This run uses the ASAP7 PDK with modified .lib files. The gates' delay, capacitance and power values were changed, so the results differ from those of the original ASAP7. The other PDK files (.lef, .gds, wire RC) are unchanged.

===== src/rtl/btn_conditioner.sv =====
// btn_conditioner: per-channel push-button conditioning.
//   Raw pins -> 2-flop synchronizer -> polarity normalization -> debounce
//   counter -> registered level plus one-cycle rise/fall pulses.
//   A level change is accepted only after DB_TICKS consecutive cycles in which
//   the synchronized pin disagrees with the accepted level; any agreeing cycle
//   restarts the window.
// Optional feature macro: BTN_TOGGLE_EN adds the btn_toggle output, a
//   per-channel bit that flips one cycle after each accepted press.
module btn_conditioner #(
  parameter int F_CLK_HZ    = 25_000_000,
  parameter int DEBOUNCE_MS = 20,
  parameter int N_BTN       = 6,
  parameter int ACTIVE_LOW  = 1
) (
  input  logic             clk,
  input  logic             rst_n,
  input  logic [N_BTN-1:0] btn_raw,
  output logic [N_BTN-1:0] btn_level,
  output logic [N_BTN-1:0] btn_rise,
  output logic [N_BTN-1:0] btn_fall
`ifdef BTN_TOGGLE_EN
  ,
  output logic [N_BTN-1:0] btn_toggle
`endif
);

  // A zero-length window would never accept anything, so clamp to one tick.
  localparam int DB_RAW   = (F_CLK_HZ / 1000) * DEBOUNCE_MS;
  localparam int DB_TICKS = (DB_RAW < 1) ? 1 : DB_RAW;
  localparam int CNT_W    = $clog2(DB_TICKS + 1);
  localparam logic [CNT_W-1:0] CNT_LAST = CNT_W'(DB_TICKS - 1);

  // Pins idle at their released level out of reset so no edge is seen at release.
  localparam logic [N_BTN-1:0] IDLE_RAW = (ACTIVE_LOW != 0) ? {N_BTN{1'b1}} : {N_BTN{1'b0}};

  logic [N_BTN-1:0] sync_p0;
  logic [N_BTN-1:0] sync_p1;
  logic [N_BTN-1:0] sync_n;
  logic [N_BTN-1:0] accept;
  logic [CNT_W-1:0] cnt     [N_BTN];
  logic [CNT_W-1:0] cnt_nxt [N_BTN];

  // Stage p0/p1: two-flop synchronizer on the asynchronous pins.
  always_ff @(posedge clk or negedge rst_n) begin
    if (!rst_n) begin
      sync_p0 <= IDLE_RAW;
      sync_p1 <= IDLE_RAW;
    end else begin
      sync_p0 <= btn_raw;
      sync_p1 <= sync_p0;
    end
  end

  // Normalize so that 1 always means pressed from here on.
  assign sync_n = (ACTIVE_LOW != 0) ? ~sync_p1 : sync_p1;

  // Debounce decision: count disagreeing cycles, accept on the last one.
  always_comb begin
    accept = '0;
    for (int i = 0; i < N_BTN; i++) begin
      cnt_nxt[i] = '0;
      if (sync_n[i] != btn_level[i]) begin
        if (cnt[i] == CNT_LAST) begin
          accept[i] = 1'b1;
        end else begin
          cnt_nxt[i] = cnt[i] + 1'b1;
        end
      end
    end
  end

  // Debounce window counters, one per channel.
  always_ff @(posedge clk or negedge rst_n) begin
    if (!rst_n) begin
      for (int i = 0; i < N_BTN; i++) begin
        cnt[i] <= '0;
      end
    end else begin
      for (int i = 0; i < N_BTN; i++) begin
        cnt[i] <= cnt_nxt[i];
      end
    end
  end

  // Stage p2: accepted level and its edge pulses, all registered together.
  always_ff @(posedge clk or negedge rst_n) begin
    if (!rst_n) begin
      btn_level <= '0;
      btn_rise  <= '0;
      btn_fall  <= '0;
    end else begin
      btn_level <= btn_level ^ accept;
      btn_rise  <= accept & sync_n;
      btn_fall  <= accept & ~sync_n;
    end
  end

`ifdef BTN_TOGGLE_EN
  // Toggle state flips on each press pulse; releases are ignored.
  always_ff @(posedge clk or negedge rst_n) begin
    if (!rst_n) begin
      btn_toggle <= '0;
    end else begin
      btn_toggle <= btn_toggle ^ btn_rise;
    end
  end
`endif

endmodule

===== config.mk =====
export PLATFORM = asap7
export DESIGN_NAME = btn_conditioner
export DESIGN_NICKNAME = d
export VERILOG_FILES = /design/src/rtl/btn_conditioner.sv
export SDC_FILE = /design/constraint.sdc
export NUM_CORES = 1
export LEC_CHECK = 0
export BUFFER_PORTS_ARGS = -buffer_cell BUFx2_ASAP7_75t_R
export CAP_MARGIN = 20
export CORE_MARGIN = 1.2
export CORE_UTILIZATION = 65
export CORNER = WC
export DETAILED_ROUTE_END_ITERATION = 10
export PLACE_DENSITY = 0.93
export SYNTH_ARGS = -nofsm -noshare
export SYNTH_HDL_FRONTEND = slang
export SYNTH_SLANG_ARGS = --single-unit
export WC_NLDM_LIB_FILES = /design/modified/asap7sc7p5t_AO_RVT_SS_nldm_211120.lib /design/modified/asap7sc7p5t_INVBUF_RVT_SS_nldm_220122.lib /design/modified/asap7sc7p5t_OA_RVT_SS_nldm_211120.lib /design/modified/asap7sc7p5t_SIMPLE_RVT_SS_nldm_211120.lib /design/modified/asap7sc7p5t_SEQ_RVT_SS_nldm_220123.lib

===== constraint.sdc =====
# times in ps, capacitances in fF
create_clock -name clk -period 1160 [get_ports clk]
set_input_delay 174 -clock clk [delete_from_list [all_inputs] [get_ports clk]]
set_output_delay 174 -clock clk [all_outputs]
set_load 1 [all_outputs]

===== asap7_excerpts/config.mk =====
# Some lines of asap7/config.mk
# A value set with ?= is a default, which the design's own settings replace.
export DONT_USE_CELLS          = *x1p*_ASAP7* *xp*_ASAP7*
export DONT_USE_CELLS          += SDF* ICG*
export IO_PLACER_H             ?= M4
export IO_PLACER_V             ?= M5
export MIN_ROUTING_LAYER       ?= M2
export MIN_CLK_ROUTING_LAYER   ?= M4
export MAX_ROUTING_LAYER       ?= M7

===== asap7_excerpts/tech.lef =====
# Some lines of asap7/lef/asap7_tech_1x_201209.lef
LAYER M1
  TYPE ROUTING ;
  DIRECTION VERTICAL ;
  PITCH 0.036 ;
  WIDTH 0.018 ;
END M1
LAYER M2
  TYPE ROUTING ;
  DIRECTION HORIZONTAL ;
  WIDTH 0.018 ;
  PITCH 0.045 0.036 ;
END M2
LAYER M3
  TYPE ROUTING ;
  DIRECTION VERTICAL ;
  PITCH 0.036 ;
  WIDTH 0.018 ;
END M3
LAYER M4
  TYPE ROUTING ;
  DIRECTION HORIZONTAL ;
  PITCH 0.048 ;
  WIDTH 0.024 ;
END M4
LAYER M5
  TYPE ROUTING ;
  DIRECTION VERTICAL ;
  PITCH 0.048 ;
  WIDTH 0.024 ;
END M5
LAYER M6
  TYPE ROUTING ;
  DIRECTION HORIZONTAL ;
  PITCH 0.064 ;
  WIDTH 0.032 ;
END M6
LAYER M7
  TYPE ROUTING ;
  DIRECTION VERTICAL ;
  PITCH 0.064 ;
  WIDTH 0.032 ;
  TYPE ROUTING ;
  DIRECTION VERTICAL ;
END M7
# Some lines of asap7/lef/asap7sc7p5t_28_R_1x_220121a.lef
SITE asap7sc7p5t
  CLASS CORE ;
  SIZE 0.054 BY 0.270 ;
END asap7sc7p5t

===== asap7_excerpts/setRC.tcl =====
# Some lines of asap7/setRC.tcl
# Resistance in kohm and capacitance in fF, per um of wire. Final timing uses extracted values instead.
set_layer_rc -layer M2 -resistance 4.62311E-02 -capacitance 1.84542E-01
set_layer_rc -layer M3 -resistance 3.63251E-02 -capacitance 1.53955E-01
set_layer_rc -layer M4 -resistance 2.03083E-02 -capacitance 1.89434E-01
set_layer_rc -layer M5 -resistance 1.93005E-02 -capacitance 1.71593E-01
set_layer_rc -layer M6 -resistance 1.18619E-02 -capacitance 1.76146E-01
set_layer_rc -layer M7 -resistance 1.25311E-02 -capacitance 1.47030E-01
set_wire_rc -signal -resistance 3.23151E-02 -capacitance 1.73323E-01
set_wire_rc -clock -resistance 5.13971E-02 -capacitance 1.44549E-01

===== asap7_excerpts/modified/cells.lib =====
/* Modified .lib (not the original ASAP7 values) */
/* Excerpt of the modified library that the flow read. Cells: for some kinds of gate, the type with
   the most total area after synthesis of the first run. It also covers part of the worst setup path
   after layout of the first run. Delay tables are given for some arcs of that path, cut to the rows
   and columns near its slews and loads. The other tables are samples, cut to their first index
   points. Units and nominal conditions, the same in each file, are given once. Other cells,
   attributes and tables are omitted. */
/* /design/modified/asap7sc7p5t_AO_RVT_SS_nldm_211120.lib (modified) */
library (asap7sc7p5t_AO_RVT_SS_nldm_211120) {
  delay_model : table_lookup;
  capacitive_load_unit (1,ff);
  leakage_power_unit : "1pW";
  time_unit : "1ps";
  voltage_unit : "1V";
  nom_voltage : 0.63;
  lu_table_template (delay_template_7x7_x1) {
    variable_1 : input_net_transition;
    variable_2 : total_output_net_capacitance;
  }
  cell (AO21x1_ASAP7_75t_R) {
    area : 0.08748;
    leakage_power () {
      value : 1467.92;
    }
    pin (Y) {
      direction : output;
      function : "(A1 * A2) + (B)";
      timing () {
        related_pin : "A1";
        timing_sense : positive_unate;
        timing_type : combinational;
        cell_rise (delay_template_7x7_x1) {
          index_1 ("5, 10, 20");
          index_2 ("0.72, 1.44, 2.88");
          values ( \
            "26.7381, 32.4278, 42.9105", \
            "28.1064, 33.7995, 44.2806", \
            "30.7528, 36.4087, 46.8933" \
          );
        }
      }
    }
    pin (A1) {
      direction : input;
      capacitance : 0.627697;
      rise_capacitance : 0.627697;
      fall_capacitance : 0.618613;
    }
    pin (A2) {
      direction : input;
      capacitance : 0.644467;
      rise_capacitance : 0.644177;
      fall_capacitance : 0.644467;
    }
    pin (B) {
      direction : input;
      capacitance : 0.645552;
      rise_capacitance : 0.640916;
      fall_capacitance : 0.645552;
    }
  }
}
/* /design/modified/asap7sc7p5t_INVBUF_RVT_SS_nldm_220122.lib (modified) */
library (asap7sc7p5t_INVBUF_RVT_SS_nldm_211120) {
  lu_table_template (delay_template_7x7_x1) {
    variable_1 : input_net_transition;
    variable_2 : total_output_net_capacitance;
  }
  cell (BUFx2_ASAP7_75t_R) {
    area : 0.0729;
    leakage_power () {
      value : 3130.59;
    }
    pin (Y) {
      direction : output;
      function : "A";
      timing () {
        related_pin : "A";
        timing_sense : positive_unate;
        timing_type : combinational;
        cell_rise (delay_template_7x7_x1) {
          index_1 ("5, 10, 20");
          index_2 ("1.44, 2.88, 5.76");
          values ( \
            "31.9733, 38.9133, 51.5687", \
            "34.4585, 41.4295, 53.9547", \
            "39.1651, 46.0732, 58.7403" \
          );
        }
      }
    }
    pin (A) {
      direction : input;
      capacitance : 0.58754;
      rise_capacitance : 0.58754;
      fall_capacitance : 0.587395;
    }
  }
  cell (INVx1_ASAP7_75t_R) {
    area : 0.04374;
    leakage_power () {
      value : 784.945;
    }
    pin (Y) {
      direction : output;
      function : "!A";
      timing () {
        related_pin : "A";
        timing_sense : negative_unate;
        timing_type : combinational;
        cell_rise (delay_template_7x7_x1) {
          index_1 ("80, 160");
          index_2 ("1.44, 2.88, 5.76");
          values ( \
            "51.4821, 71.3913, 100.87", \
            "68.4412, 96.2599, 137.596" \
          );
        }
      }
    }
    pin (A) {
      direction : input;
      capacitance : 0.561403;
      rise_capacitance : 0.561403;
      fall_capacitance : 0.560769;
    }
  }
}
/* /design/modified/asap7sc7p5t_OA_RVT_SS_nldm_211120.lib (modified) */
library (asap7sc7p5t_OA_RVT_SS_nldm_211120) {
  lu_table_template (delay_template_7x7_x1) {
    variable_1 : input_net_transition;
    variable_2 : total_output_net_capacitance;
  }
  cell (OAI21x1_ASAP7_75t_R) {
    area : 0.11664;
    leakage_power () {
      value : 2214.68;
    }
    pin (Y) {
      direction : output;
      function : "(!A1 * !A2) + (!B)";
      timing () {
        related_pin : "A1";
        timing_sense : negative_unate;
        timing_type : combinational;
        cell_rise (delay_template_7x7_x1) {
          index_1 ("5, 10, 20");
          index_2 ("0.72, 1.44");
          values ( \
            "23.4238, 30.6719", \
            "25.6105, 32.8242", \
            "30.3, 37.5319" \
          );
        }
      }
    }
    pin (A1) {
      direction : input;
      capacitance : 1.50123;
      rise_capacitance : 1.50123;
      fall_capacitance : 1.48698;
    }
    pin (A2) {
      direction : input;
      capacitance : 1.27658;
      rise_capacitance : 1.27658;
      fall_capacitance : 1.27385;
    }
    pin (B) {
      direction : input;
      capacitance : 1.70464;
      rise_capacitance : 1.70329;
      fall_capacitance : 1.70464;
    }
  }
}
/* /design/modified/asap7sc7p5t_SIMPLE_RVT_SS_nldm_211120.lib (modified) */
library (asap7sc7p5t_SIMPLE_RVT_SS_nldm_211120) {
  lu_table_template (delay_template_7x7_x1) {
    variable_1 : input_net_transition;
    variable_2 : total_output_net_capacitance;
  }
  power_lut_template (power_template_7x7_x1) {
    variable_1 : input_transition_time;
    variable_2 : total_output_net_capacitance;
  }
  cell (AND3x1_ASAP7_75t_R) {
    area : 0.08748;
    leakage_power () {
      value : 2035.53;
    }
    pin (Y) {
      direction : output;
      function : "(A * B * C)";
      timing () {
        related_pin : "C";
        timing_sense : positive_unate;
        timing_type : combinational;
        cell_rise (delay_template_7x7_x1) {
          index_1 ("40, 80, 160, 320");
          index_2 ("0.72, 1.44");
          values ( \
            "41.2338, 47.1267", \
            "47.3412, 53.3992", \
            "56.6691, 63.0106", \
            "70.0145, 76.8904" \
          );
        }
      }
      internal_power () {
        related_pin : "C";
        rise_power (power_template_7x7_x1) {
          index_1 ("5, 10");
          index_2 ("0.72, 1.44, 2.88");
          values ( \
            "0.130041, 0.134874, 0.139843", \
            "0.126938, 0.131663, 0.136627" \
          );
        }
      }
    }
    pin (A) {
      direction : input;
      capacitance : 0.718755;
      rise_capacitance : 0.71663;
      fall_capacitance : 0.718755;
    }
    pin (B) {
      direction : input;
      capacitance : 0.669584;
      rise_capacitance : 0.669584;
      fall_capacitance : 0.657599;
    }
    pin (C) {
      direction : input;
      capacitance : 0.668549;
      rise_capacitance : 0.668549;
      fall_capacitance : 0.654248;
    }
  }
  cell (NAND2x1_ASAP7_75t_R) {
    area : 0.08748;
    leakage_power () {
      value : 887.313;
    }
    pin (Y) {
      direction : output;
      function : "(!A) + (!B)";
      timing () {
        related_pin : "A";
        timing_sense : negative_unate;
        timing_type : combinational;
        cell_rise (delay_template_7x7_x1) {
          index_1 ("5, 10, 20");
          index_2 ("0.72, 1.44, 2.88");
          values ( \
            "20.8328, 27.4385, 40.3718", \
            "23.1211, 29.7836, 42.7705", \
            "28.0446, 34.6667, 47.654" \
          );
        }
      }
      internal_power () {
        related_pin : "B";
        rise_power (power_template_7x7_x1) {
          index_1 ("5, 10, 20");
          index_2 ("0.72, 1.44, 2.88");
          values ( \
            "0.188897, 0.194806, 0.199104", \
            "0.181139, 0.188538, 0.193662", \
            "0.175115, 0.179106, 0.186576" \
          );
        }
      }
    }
    pin (A) {
      direction : input;
      capacitance : 1.20237;
      rise_capacitance : 1.20237;
      fall_capacitance : 1.16015;
    }
    pin (B) {
      direction : input;
      capacitance : 1.20178;
      rise_capacitance : 1.20166;
      fall_capacitance : 1.20178;
    }
  }
  cell (NOR2x1_ASAP7_75t_R) {
    area : 0.08748;
    leakage_power () {
      value : 1203.75;
    }
    pin (Y) {
      direction : output;
      function : "(!A * !B)";
      timing () {
        related_pin : "A";
        timing_sense : negative_unate;
        timing_type : combinational;
        cell_rise (delay_template_7x7_x1) {
          index_1 ("5, 10");
          index_2 ("0.72, 1.44, 2.88");
          values ( \
            "14.2236, 18.9667, 28.3494", \
            "15.8883, 20.6666, 30.0879" \
          );
        }
      }
    }
    pin (A) {
      direction : input;
      capacitance : 1.18466;
      rise_capacitance : 1.1505;
      fall_capacitance : 1.18466;
    }
    pin (B) {
      direction : input;
      capacitance : 1.20412;
      rise_capacitance : 1.20412;
      fall_capacitance : 1.20195;
    }
  }
  cell (OR3x1_ASAP7_75t_R) {
    area : 0.08748;
    leakage_power () {
      value : 1297.88;
    }
    pin (Y) {
      direction : output;
      function : "(A) + (B) + (C)";
    }
    pin (A) {
      direction : input;
      capacitance : 0.532704;
      rise_capacitance : 0.532704;
      fall_capacitance : 0.531986;
    }
    pin (B) {
      direction : input;
      capacitance : 0.495576;
      rise_capacitance : 0.48918;
      fall_capacitance : 0.495576;
    }
    pin (C) {
      direction : input;
      capacitance : 0.496081;
      rise_capacitance : 0.487415;
      fall_capacitance : 0.496081;
    }
  }
  cell (OR5x1_ASAP7_75t_R) {
    area : 0.11664;
    pin (Y) {
      direction : output;
      function : "(A) + (B) + (C) + (D) + (E)";
      timing () {
        related_pin : "C";
        timing_sense : positive_unate;
        timing_type : combinational;
        cell_fall (delay_template_7x7_x1) {
          index_1 ("20, 40, 80, 160");
          index_2 ("0.72, 1.44, 2.88, 5.76, 11.52");
          values ( \
            "88.3627, 97.2651, 111.341, 134.174, 173.11", \
            "92.6268, 101.556, 115.642, 138.403, 177.355", \
            "100.817, 109.807, 123.869, 146.575, 185.609", \
            "112.407, 121.798, 136.534, 159.828, 199.719" \
          );
        }
      }
      timing () {
        related_pin : "E";
        timing_sense : positive_unate;
        timing_type : combinational;
        cell_fall (delay_template_7x7_x1) {
          index_1 ("40, 80, 160");
          index_2 ("1.44, 2.88, 5.76");
          values ( \
            "105.682, 119.801, 142.543", \
            "112.17, 126.231, 149.015", \
            "120.352, 134.918, 158.252" \
          );
        }
      }
    }
    pin (A) {
      direction : input;
      capacitance : 0.468566;
      rise_capacitance : 0.468566;
      fall_capacitance : 0.466547;
    }
    pin (B) {
      direction : input;
      capacitance : 0.421697;
      rise_capacitance : 0.415648;
      fall_capacitance : 0.421697;
    }
    pin (C) {
      direction : input;
      capacitance : 0.420198;
      rise_capacitance : 0.412324;
      fall_capacitance : 0.420198;
    }
    pin (D) {
      direction : input;
      capacitance : 0.42144;
      rise_capacitance : 0.412165;
      fall_capacitance : 0.42144;
    }
    pin (E) {
      direction : input;
      capacitance : 0.45752;
      rise_capacitance : 0.447285;
      fall_capacitance : 0.45752;
    }
  }
  cell (TIEHIx1_ASAP7_75t_R) {
    area : 0.04374;
    leakage_power () {
      value : 1.10595;
    }
    pin (H) {
      direction : output;
      function : "1";
    }
  }
  cell (XNOR2x2_ASAP7_75t_R) {
    area : 0.16038;
    leakage_power () {
      value : 3935.95;
    }
    pin (Y) {
      direction : output;
      function : "(A * B) + (!A * !B)";
      timing () {
        related_pin : "A";
        timing_sense : positive_unate;
        timing_type : combinational;
        when : "B";
        cell_rise (delay_template_7x7_x1) {
          index_1 ("5, 10, 20");
          index_2 ("1.44, 2.88");
          values ( \
            "45.1163, 53.4425", \
            "46.9886, 55.3178", \
            "50.6789, 58.9928" \
          );
        }
      }
    }
    pin (A) {
      direction : input;
      capacitance : 1.21796;
      rise_capacitance : 1.21686;
      fall_capacitance : 1.21796;
    }
    pin (B) {
      direction : input;
      capacitance : 1.15937;
      rise_capacitance : 1.15937;
      fall_capacitance : 1.04442;
    }
  }
}
/* /design/modified/asap7sc7p5t_SEQ_RVT_SS_nldm_220123.lib (modified) */
library (asap7sc7p5t_SEQ_RVT_SS_nldm_220123) {
  lu_table_template (delay_template_7x7) {
    variable_1 : input_net_transition;
    variable_2 : total_output_net_capacitance;
  }
  power_lut_template (passive_power_template_7x1) {
    variable_1 : input_transition_time;
  }
  cell (DFFASRHQNx1_ASAP7_75t_R) {
    area : 0.37908;
    leakage_power () {
      value : 6727.38;
    }
    pin (QN) {
      direction : output;
      function : "IQN";
      timing () {
        related_pin : "CLK";
        timing_sense : non_unate;
        timing_type : rising_edge;
        cell_fall (delay_template_7x7) {
          index_1 ("10, 20, 40, 80");
          index_2 ("2.88, 5.76");
          values ( \
            "164.97, 197.006", \
            "170.715, 202.766", \
            "181.501, 213.53", \
            "198.744, 230.805" \
          );
        }
      }
    }
    pin (CLK) {
      direction : input;
      capacitance : 0.568516;
      rise_capacitance : 0.568516;
      fall_capacitance : 0.567749;
      internal_power () {
        when : "(!D * !RESETN * !SETN * !QN)";
        rise_power (passive_power_template_7x1) {
          index_1 ("5, 10");
          values ( \
            "0.229249, 0.227552" \
          );
        }
      }
    }
    pin (D) {
      direction : input;
      capacitance : 0.691432;
      rise_capacitance : 0.691432;
      fall_capacitance : 0.683418;
    }
    pin (RESETN) {
      direction : input;
      capacitance : 0.922273;
      rise_capacitance : 0.922273;
      fall_capacitance : 0.918396;
    }
    pin (SETN) {
      direction : input;
      capacitance : 1.3446;
      rise_capacitance : 1.3446;
      fall_capacitance : 1.34393;
    }
    ff (IQN,IQNN) {
      clear : "!SETN";
      clocked_on : "CLK";
      next_state : "!D";
      preset : "!RESETN";
    }
  }
}

Results with the modified .lib:
# == Word level (Yosys, flattened, before mapping) ==
# Cells that the tools add are included.
# op_classes
n_addsub,6
n_bitwise,5
n_mux,24
n_eq_ne,12
# ops
operator,n
$mux 19,12
$add 19x1->19 const B,6
$eq 19x19->1 const B,6
$and 6x6->6,2
$mux 1,12
$not 6->6,2
$ne 1x1->1,6
$xor 6x6->6,1
# totals
register_bits,144
wordCells,58
out_inout_bits,18

# == Depth between registers and ports, before layout ==
# Gate-level depths: netlist of the first run.
# depth
ltp_word,4
mapped_depth,7
depth_no_buf,5

# == Worst setup path after synthesis of the first run ==
# No wires, ideal clock.
# synth_timing
kind,register to register
from,register cnt[0] (netlist bit)
to,register btn_level[5]
required_time_ps,1100.8
path_stages_with_launch,8
path_buffers,2
arrival_ps,662.0
period_less_slack_ps,721.2
setup_slack_ps,438.8
cell_sequence,DFFASRHQNx1 > OR5x1 > BUFx3 > OR5x1 > OR5x1 > BUFx3 > NAND2x1 > OA21x2
# synth_via
elab_chain_len,4
# synth_rtl
element,line_no,source
start: declaration,40,logic [CNT_W-1:0] cnt [N_BTN];
start signal: indexed assignment,80,cnt[i] <= cnt_nxt[i];
$eq 19x19->1,63,if (cnt[i] == CNT_LAST) begin
$mux 1,63,
$mux 1,62,if (sync_n[i] != btn_level[i]) begin
$xor 6x6->6,92,btn_level <= btn_level ^ accept;
end signal: assignment,92,
end: declaration,18,"output logic [N_BTN-1:0] btn_level,"
# Every way passes these cells.

# == Final worst setup path of the first run ==
# layout_timing
from,register cnt[38] (netlist bit)
to,register btn_rise[3]
# layout_via
elab_chain_len,4
# layout_rtl
element,line_no,source
$eq 19x19->1,63,
$mux 1,63,
$mux 1,62,
$and 6x6->6,93,btn_rise <= accept & sync_n;
end signal: assignment,93,
end: declaration,19,"output logic [N_BTN-1:0] btn_rise,"
# Every way passes these cells.

# == Use of the excerpt's cells after synthesis of the first run ==
# synth_cells_by_type
cell_type,n,area_um2
DFFASRHQNx1,144,54.588
AND3x1,92,8.048
NAND2x1,70,6.124
OR3x1,50,4.374
OAI21x1,25,2.916
XNOR2x2,16,2.566
INVx1,58,2.537
OR5x1,17,1.983
BUFx2,12,0.875
NOR2x1,5,0.437
AO21x1,4,0.350
TIEHIx1,1,0.044
types not in the excerpt (13),120,12.378
total,614,97.219

# == Cell delays on the worst setup path of the routed design of the first run ==
# Loads are pin plus wire capacitance. Wire resistance can move a delay away from a plain table lookup.
# layout_launch
kind,register to register
launch_clk_at_ps,180.3
# layout_arcs
cell_type,arc,edges,input_wire_delay_ps,input_transition_ps,load_cap_fF,cell_delay_ps,out_arrival_ps
DFFASRHQNx1,CLK->QN,rise->fall,0.0,34.3,4.75,199.0,379.3
OR5x1,E->Y,fall->fall,0.3,127.1,5.74,153.9,533.5
OR5x1,C->Y,fall->fall,0.4,100.5,0.47,100.7,634.6
OR5x1,C->Y,fall->fall,0.0,31.4,8.92,156.8,791.4
INVx1,A->Y,fall->rise,2.3,144.1,1.67,69.2,862.9
AND3x1,C->Y,rise->rise,0.2,87.3,1.00,50.5,913.6
# layout_path_end
arrival_ps,913.7
required_time_ps,1290.8
setup_slack_ps,377.1

Results with the modified .lib:
==> metrics.cfg, run 1 <==
[outcome]
status=complete, no violations

[critical_path]
reg2reg_slack_ps=377
cpMostUsedCell=OR5x1
r2r_cells=5
critPathArrivalTime_ps=914
cpPeakStageDelay_ps=199
crit_required_ps=1291
r2r-start=cnt[38]
reg2reg_to=btn_rise[3]
cp_num_cells=5
crit_chain=OR5x1, OR5x1, OR5x1, INVx1, AND3x1
endpoint_kind=flip-flop
crit_path_end=btn_rise[3]
crit_path_start_kind=flip-flop
cpLargestDelayFamily=simple AND/OR/NAND/NOR gates
cp_max_fo=9
cp_num_buf_inv=1
slowest_stage=DFFASRHQNx1
crit_path_start=cnt[38]
crit_type=flip-flop to flip-flop

[sta]
slew_viol_final=0
setup_viol=0
relSlewSlack=0.06068
rsz0062_at_grt=no
maxClockFrequency_mhz=1277
skew_ps=12.88
period_share=0.6749
fin_setup_tns_ps=0
finalHoldViolations=0
worstMarginPinSlew_ps=300.6
period_needed_ps=782.9

[clock_tree]
clk_pin_slew_ps=34
htree_levels=4
insertion_delay_ps=182
clock-sinks=144
cts_buffers=17
cts-root-buf=BUFx4
post_cts_resize_count=0
cts_tree=done
cts_buffer_depth=2

[finish]
area_delta_synth_final_pct=14.92
fin_area_um2=111.7
finalNetCount=800
fin_cells=890
antennaDiodeCount=0
drive_above_1_share=0.1945
finalCoreUtilization=0.7740

[route]
ant_nets=0
vias_per_cell=7.055
route.vias.total=6279
drc=0
wl_per_cell_um=1.721
dr.first_iter.drc_count=169
drt_first_pass_iters=4
wirelength_um=1532

[synthesis]
avgSynthCellArea_um2=0.1583
synth_seq_area_share=0.5615
ys_warn_count=1
synth.top_cells.by_area=DFFASRHQNx1 (56%), AND3x1 (8.3%), NAND2x1 (6.3%)
ys.flop_type=DFFASRHQNx1
ys_types=25
synth_top_area_frac=0.5615
synth.most_common_cell=DFFASRHQNx1
yosysTopAreaCell=DFFASRHQNx1
postSynth.asyncResetShare=1.000
netlist_instances=614
synth-seq-cells=144
synth_top_cells_by_count=DFFASRHQNx1 (144), AND3x1 (92), NAND2x1 (70)
synthesis.area_um2=97.22

[place]
postPlaceCellArea_um2=106.9
hpwl_um=1060
dp_cells=854
place.gp.congestion=0.5444
numPortBuffers=25

[floorplan]
core_um2=144.3
row_count=44
die_area_um2=214.0
fp.dieW_um=14.63
die_h_um=14.63
initial_utilization=0.6735
ios=26

[global_routing]
grt_pass1_vias=5839
groute.usage.overall=0.09054
grt_max_degree=100
grt_pass1_wl_um=2586
overflow=0

[power]
leakage_uw=1.423
power.density_nw_per_um2=1954
irDropWorstVdd_mv=0.8580

[min_path]
holdPathStages=2
hp-class=input pin to flip-flop

[job]
maxCapViolations=0

==> layout make-up <==
class | instances | area (um^2)
flip-flops and latches | 144 | 54.59
multi-input cells | 392 | 38.62
fillers | 589 | 32.62
tie cells | 144 | 6.299
clock buffers | 20 | 3.718
inverters | 60 | 2.654
repair buffers | 33 | 2.639
well taps | 88 | 2.566
clock inverters | 9 | 0.6415
==> metal layers <==
layer / up-vias / GRT usage / routed length [um]
M1: 2287 / - / -
M2: 3519 / 0.1899 / 500
M3: 433 / 0.2005 / 860
M4: 37 / 0.02762 / 141
M5: 3 / 0.02379 / 29
M6: 0 / 0 / 0
M7: - / 0 / 0
==> stage by stage <==
| stage | total power, uW | hold WS [ps] | worst slack, ps |
|---|---|---|---|
| after global placement | 91.78 | 113.3 | 415.4 |
| final | 218.3 | 19.48 | 377.1 |
| after global routing | 223.9 | 7.002 | 367.4 |
| after CTS | 218.5 | 16.78 | 384.5 |
| after floorplan | 88.06 | 107.2 | 438.8 |
| after detailed placement | 92.06 | 114.3 | 394.9 |
==> layout by cell type (no fill, tap or decap), types with 2 or more instances in the layout <==
master       count
AND2x2          24
AND3x1          92
AND4x1           6
AO21x1           4
BUFx10          17
BUFx2           31
BUFx4f           3
DFFASRHQNx1    144
INVx1           61
INVx2            2
INVx3            3
INVx5            2
NAND2x1         70
NOR2x1           5
OA211x2          5
OA21x2           4
OAI21x1         25
OR2x2           30
OR3x1           50
OR4x1           25
OR5x1           17
TIEHIx1        144
XNOR2x2         16
XOR2x2          15
==> cells by family (layout without fill, tap and decap cells) <==
family | after synthesis | in the layout | share of synthesized area
simple gates | 322 | 322 | 0.3011
buf+inv | 77 | 122 | 0.04079
flops | 144 | 144 | 0.5615
compound gates | 39 | 39 | 0.04499
xor+xnor | 31 | 31 | 0.05114
other cells | 1 | 144 | 0.0004499
==> how the worst min path moves through the flow <==
stage,to,startpoint
6_report,sync_p0[4],btn_raw[4]
5_1_grt,sync_p0[5],btn_raw[5]
4_1_cts,sync_p0[3],btn_raw[3]
3_5_place_dp,sync_p1[0],sync_p0[0]
3_3_place_gp,sync_p1[3],sync_p0[3]
2_1_floorplan,sync_p0[0],rst_n
==> registers in the layout (all words and copies together), names as in the netlist <==
signal,cells
btn_rise,6
cnt,114
btn_fall,6
btn_level,6
sync_p1,6
sync_p0,6
==> power by group <==
| part | switching [uW] | internal (uW) |
|---|---|---|
| clock | 49.8 | 77.7 |
| sequential | 2.36 | 73.4 |
| combinational | 9.20 | 4.40 |
==> timing repair <==
| action | in CTS | in global routing |
|---|---|---|
| hold endpoints to repair | 41 | 0 |
| hold buffers | 7 | 0 |
| setup buffers | 0 | 0 |
| setup endpoints to repair | 0 | 0 |
Power figures use the tool's default switching activity.
==> inputs of run 2 (changes only) <==
--- a/config.mk
+++ b/config.mk
@@ -5,13 +5,14 @@
 export SDC_FILE = /design/constraint.sdc
 export NUM_CORES = 1
 export LEC_CHECK = 0
+export ABC_AREA = 1
 export BUFFER_PORTS_ARGS = -buffer_cell BUFx2_ASAP7_75t_R
 export CAP_MARGIN = 20
 export CORE_MARGIN = 1.2
-export CORE_UTILIZATION = 65
+export CORE_UTILIZATION = 57
 export CORNER = WC
 export DETAILED_ROUTE_END_ITERATION = 10
-export PLACE_DENSITY = 0.93
+export PLACE_DENSITY = 0.87
 export SYNTH_ARGS = -nofsm -noshare
 export SYNTH_HDL_FRONTEND = slang
 export SYNTH_SLANG_ARGS = --single-unit
==> constraint.sdc (replaced) <==
# times in ps, capacitances in fF
create_clock -name clk -period 630 [get_ports clk]
set_input_delay 94.5 -clock clk [delete_from_list [all_inputs] [get_ports clk]]
set_output_delay 94.5 -clock clk [all_outputs]
set_load 1 [all_outputs]
Results with the modified .lib:
==> run 2 against run 1 <==
  * Via count increased by 29%
  * Sequential power rose by 81%
  * Sequential share of layout area fell by 8.9 points
  * Die area rose by 32%
  * Worst setup slack worse by 340 ps
  * Routed wire length is 30% higher
  * Register-to-register slack worse by 290 ps
  * First-iteration DRC count grew 20%
==> metrics.cfg, run 2 <==
[synthesis]
synth.top_cells.by_area=DFFASRHQNx1 (46%), NOR2x1 (11%), AND3x1 (10%)
synth.most_common_cell=INVx1
netlist_instances=893
yosysTopAreaCell=DFFASRHQNx1
ys_types=24
synth_top_area_frac=0.4618
postSynth.asyncResetShare=1.000
synthesis.area_um2=118.2
ys.flop_type=DFFASRHQNx1
synth_top_cells_by_count=INVx1 (154), NOR2x1 (148), DFFASRHQNx1 (144)
synth_seq_area_share=0.4618
avgSynthCellArea_um2=0.1324
synth-seq-cells=144
ys_warn_count=1

[global_routing]
overflow=0
grt_pass1_vias=7558
groute.usage.overall=0.08863
grt_max_degree=51
grt_pass1_wl_um=3385

[critical_path]
crit_type=flip-flop to output port
endpoint_kind=output port
r2r_cells=6
reg2reg_slack_ps=88
cp_max_fo=3
reg2reg_to=cnt[108]
r2r-start=cnt[107]
crit_required_ps=536
critPathArrivalTime_ps=502
crit_path_start_kind=flip-flop

[finish]
finalNetCount=1110
layout_commonest_cell=INVx1
largest_register=cnt
layout_common_cells=INVx1 (155), NOR2x1 (148), DFFASRHQNx1 (144), TIEHIx1 (144), AND3x1 (138)
finalCoreUtilization=0.6792
antennaDiodeCount=0
fin_cells=1218
largest_reg_flops=114
area_delta_synth_final_pct=15.44
drive_above_1_share=0.2056

[sta]
slew_viol_final=0
relSlewSlack=0.4126
setup_viol=0
fin_setup_tns_ps=0
rsz0062_at_grt=no
whs_ps=10.73
worstMarginPinSlew_ps=188.0
maxClockFrequency_mhz=1677
period_needed_ps=596.3
period_share=0.9466
finalHoldViolations=0
skew_ps=12.83

[floorplan]
row_count=52
die_area_um2=282.2
fp.dieW_um=16.80
ios=26
initial_utilization=0.5883
core_um2=200.9
die_h_um=16.80

[clock_tree]
cts_buffer_depth=2
htree_levels=4
clock-sinks=144
clk_pin_slew_ps=36
cts-root-buf=BUFx4
cts_tree=done
insertion_delay_ps=181
cts_buffers=17
postCtsSetupRepairBufs=0

[power]
power.density_nw_per_um2=3080
leakage_uw=1.832
power.total_uw=420.3
irDropWorstVdd_mv=2.123

[route]
drc=0
wirelength_um=1995
wl_m3_um=1058
wl_per_cell_um=1.638
drt-m2-wl_um=714
vias_per_cell=6.670
drt_first_pass_iters=4
dr.first_iter.drc_count=202
ant_nets=0
route.vias.total=8124
wl_m4_um=201

[place]
dp_cells=1165
hpwl_um=1423
numPortBuffers=25
place.gp.congestion=0.5557

[outcome]
status=complete, no violations

[job]
maxCapViolations=0

[min_path]
hp-class=input pin to async pin

## run 2: changes by cell type in the layout (fill, tap and decap cells not counted), sizes merged, moves of 44 or more
| cell | before | now |
|---|---|---|
| INV | 69 | 163 |
| OR3 | 50 | 0 |
| AND2 | 24 | 99 |
| AND3 | 92 | 138 |
| AO21 | 4 | 48 |
| NOR2 | 5 | 148 |
## run 2: what timing repair did
action	CTS	global route
hold buffers	22	0
setup endpoints to repair	0	0
hold endpoints to repair	68	0
## run 2: how the worst max path moves through the flow
stage                      start           end  slack [ps]  depth (start not counted)
floorplan               cnt[106]      cnt[111]         125                          7
detailed placement      cnt[107]      cnt[108]         103                          6
global route        btn_level[5]  btn_level[5]          14                          2
global placement        cnt[107]      cnt[108]         110                          6
finish              btn_level[5]  btn_level[5]          34                          2
CTS                 btn_level[5]  btn_level[5]          29                          2
## run 2: kinds of logic after synthesis
family / Yosys count / share of synthesized area
simple gates: 456 / 0.3493
buf+inv: 167 / 0.06895
flops: 144 / 0.4618
compound gates: 111 / 0.1005
xor+xnor: 14 / 0.01900
other cells: 1 / 0.0003701
## run 2: report_power, final
group,switching [uW],internal (uW),leakage (uW)
combinational,21.3,9.85,1.23
clock,104,145,0.142
sequential,3.08,135,0.456
total,129,290,1.83
## run 2: final cells by class
class / instances / area, um^2
fillers: 974 / 64.46
multi-input cells: 581 / 55.42
flip-flops and latches: 144 / 54.59
inverters: 155 / 6.794
tie cells: 144 / 6.299
repair buffers: 59 / 4.520
clock buffers: 18 / 3.485
well taps: 104 / 3.033
clock inverters: 13 / 2.318
## run 2: routing by layer
| metal | global-route usage | part of all wire | up-vias |
|---|---|---|---|
| M7 | 0 | 0 | - |
| M6 | 0 | 0 | 0 |
| M5 | 0.01466 | 0.011 | 0 |
| M4 | 0.02093 | 0.10 | 26 |
| M3 | 0.1903 | 0.53 | 523 |
| M2 | 0.2052 | 0.36 | 4453 |
| M1 | - | - | 3122 |
## run 2: worst max-delay path: stages (launching register included)
cell and delay, ps:
DFFASRHQNx1 181, INVx1 75, BUFx2 64
## run 2: metrics by stage
| step | instance area, um^2 | worst slack (ps) |
|---|---|---|
| 4_1_cts | 136.5 | 28.92 |
| 2_1_floorplan | 124.5 | 124.6 |
| 3_3_place_gp | 128.9 | 109.8 |
| 5_1_grt | 136.5 | 14.37 |
| 3_5_place_dp | 128.9 | 102.9 |
| 6_report | 136.5 | 33.67 |
==> inputs of run 3 (changes only) <==
--- a/config.mk
+++ b/config.mk
@@ -12,7 +12,9 @@
 export CORE_UTILIZATION = 57
 export CORNER = WC
 export DETAILED_ROUTE_END_ITERATION = 10
+export HOLD_SLACK_MARGIN = 6.0
 export PLACE_DENSITY = 0.87
+export REMOVE_ABC_BUFFERS = 1
 export SYNTH_ARGS = -nofsm -noshare
 export SYNTH_HDL_FRONTEND = slang
 export SYNTH_SLANG_ARGS = --single-unit
Results with the modified .lib:
==> run 3 against run 2 <==
  * Routed wire length shrank 1.3%
  * Register-to-register slack gained 6 ps
  * Total power shrank 0.62%
  * Clock skew grew 1.3 ps
  * Design area shrank 0.36%
  * Clock power is essentially flat
  * Via count shrank 2.9%
  * Final cell count grew 0.25%
  * Non-clock buffer count grew 2
  * Critical endpoint unchanged
  * Largest power group unchanged
==> metrics.cfg, run 3 (synthesis gave the netlist of run 2 again) <==
[clock_tree]
cts_tree=done
cts_buffers=17
htree_levels=4
insertion_delay_ps=184
clk_pin_slew_ps=38
postCtsSetupRepairBufs=0
cts_buffer_depth=2
clock-sinks=144
cts-root-buf=BUFx4

[global_routing]
grt_pass1_vias=7355
top_usage_layer=M2
grtUsagem2=0.2072
grt_max_degree=55
use_m4=0.02231
grt_use_m3=0.1856
groute.usage.overall=0.08853
overflow=0
grt_pass1_wl_um=3351

[floorplan]
ios=26
initial_utilization=0.5883
die_h_um=16.80
row_count=52
fp.dieW_um=16.80
die_area_um2=282.2
core_um2=200.9

[critical_path]
crit_required_ps=536
cp_max_fo=3
endpoint_kind=output port
crit_type=flip-flop to output port
crit_path_start_kind=flip-flop
critPathArrivalTime_ps=498

[finish]
largest_reg_flops=114
layout_common_cells=INVx1 (154), NOR2x1 (148), DFFASRHQNx1 (144), TIEHIx1 (144), AND3x1 (138)
finalNetCount=1112
drive_above_1_share=0.2086
nFillCells=1003
finalCoreUtilization=0.6767
largest_register=cnt
area_delta_synth_final_pct=15.02
layout_commonest_cell=INVx1
antennaDiodeCount=0

[power]
irDropWorstVdd_mv=1.665
power.density_nw_per_um2=3072
leakage_uw=1.833

[sta]
whs_ps=16.18
maxClockFrequency_mhz=1688
rsz0062_at_grt=no
worstMarginPinSlew_ps=206.4
setup_viol=0
finalHoldViolations=0
fin_ws_ps=37.55
period_share=0.9404
slew_viol_final=0
skew_ps=14.13
fin_setup_tns_ps=0
period_needed_ps=592.4
relSlewSlack=0.3549

[route]
dr.first_iter.drc_count=214
vias_per_cell=6.461
wirelength_um=1969
drt_first_pass_iters=4
drc=0
ant_nets=0
wl_per_cell_um=1.613
route.vias.total=7889

[job]
maxCapViolations=0

[place]
place.gp.congestion=0.5551
hpwl_um=1450
numPortBuffers=25
dp_slack_ps=103.1

[outcome]
status=complete, no violations

[min_path]
hp-class=input pin to async pin

==> run 3: cell count changes in the layout (fill, tap and decap cells not counted), sizes merged <==
cell | previous run | this run
CKINVDC | 5 | 2
INV | 163 | 168
BUF | 77 | 78
==> run 3: layout make-up <==
class,instances,area (um^2),area share
clock inverter,15,1.793,0.01319
tie,144,6.299,0.04633
sequential,144,54.59,0.4015
multi-input combinational,581,55.42,0.4076
inverter,155,6.794,0.04997
clock buffer,17,3.368,0.02477
tap,104,3.033,0.02231
timing repair buffer,61,4.666,0.03432
==> run 3: worst paths after layout <==
| check | from | endpoint | slack (ps) | cells after the start |
|---|---|---|---|---|
| setup / recovery | btn_level[5] | btn_level[5] | 38 | 2 |
| hold / removal | rst_n | cnt[111] | 16 | 4 |
| setup reg to reg | cnt[107] | cnt[110] | 94 | 6 |
| hold reg to reg | sync_p0[3] | sync_p1[3] | 114 | 1 |
| max in group asynchronous | rst_n | sync_p0[5] | 420 | 4 |
| min in group clk | btn_raw[4] | sync_p0[4] | 46 | 5 |
==> run 3: metrics by stage <==
stage	cell area, um^2	power [uW]	cells
after floorplan	123.1	162.4	1024
after global placement	128.7	170.7	1162
after detailed placement	128.7	171.1	1162
after CTS	135.8	419.6	1219
after global routing	136.0	430.0	1221
final	136.0	417.7	1221
==> run 3: repair_timing <==
| item | in CTS | in global routing |
|---|---|---|
| hold buffers | 25 | 2 |
| hold endpoints to repair | 60 | 2 |
| setup endpoints to repair | 0 | 0 |
==> run 3: worst max-delay path, cell delays in order (launching register included) <==
cell	delay, ps
DFFASRHQNx1	180
INVx1	72
BUFx2	63
==> run 3: power breakdown <==
part | internal [uW] | switching [uW]
registers | 135 | 3.10
clock network | 143 | 104
logic | 10.0 | 21.2
total | 288 | 128
==> run 3: per-layer routing <==
metal | vias to the layer above | share of wire | wire length (um)
M1 | 3127 | - | -
M7 | - | 0 | 0
M6 | 0 | 0 | 0
M5 | 0 | 0.012 | 23
M3 | 418 | 0.52 | 1033
M2 | 4312 | 0.37 | 736
M4 | 32 | 0.089 | 175
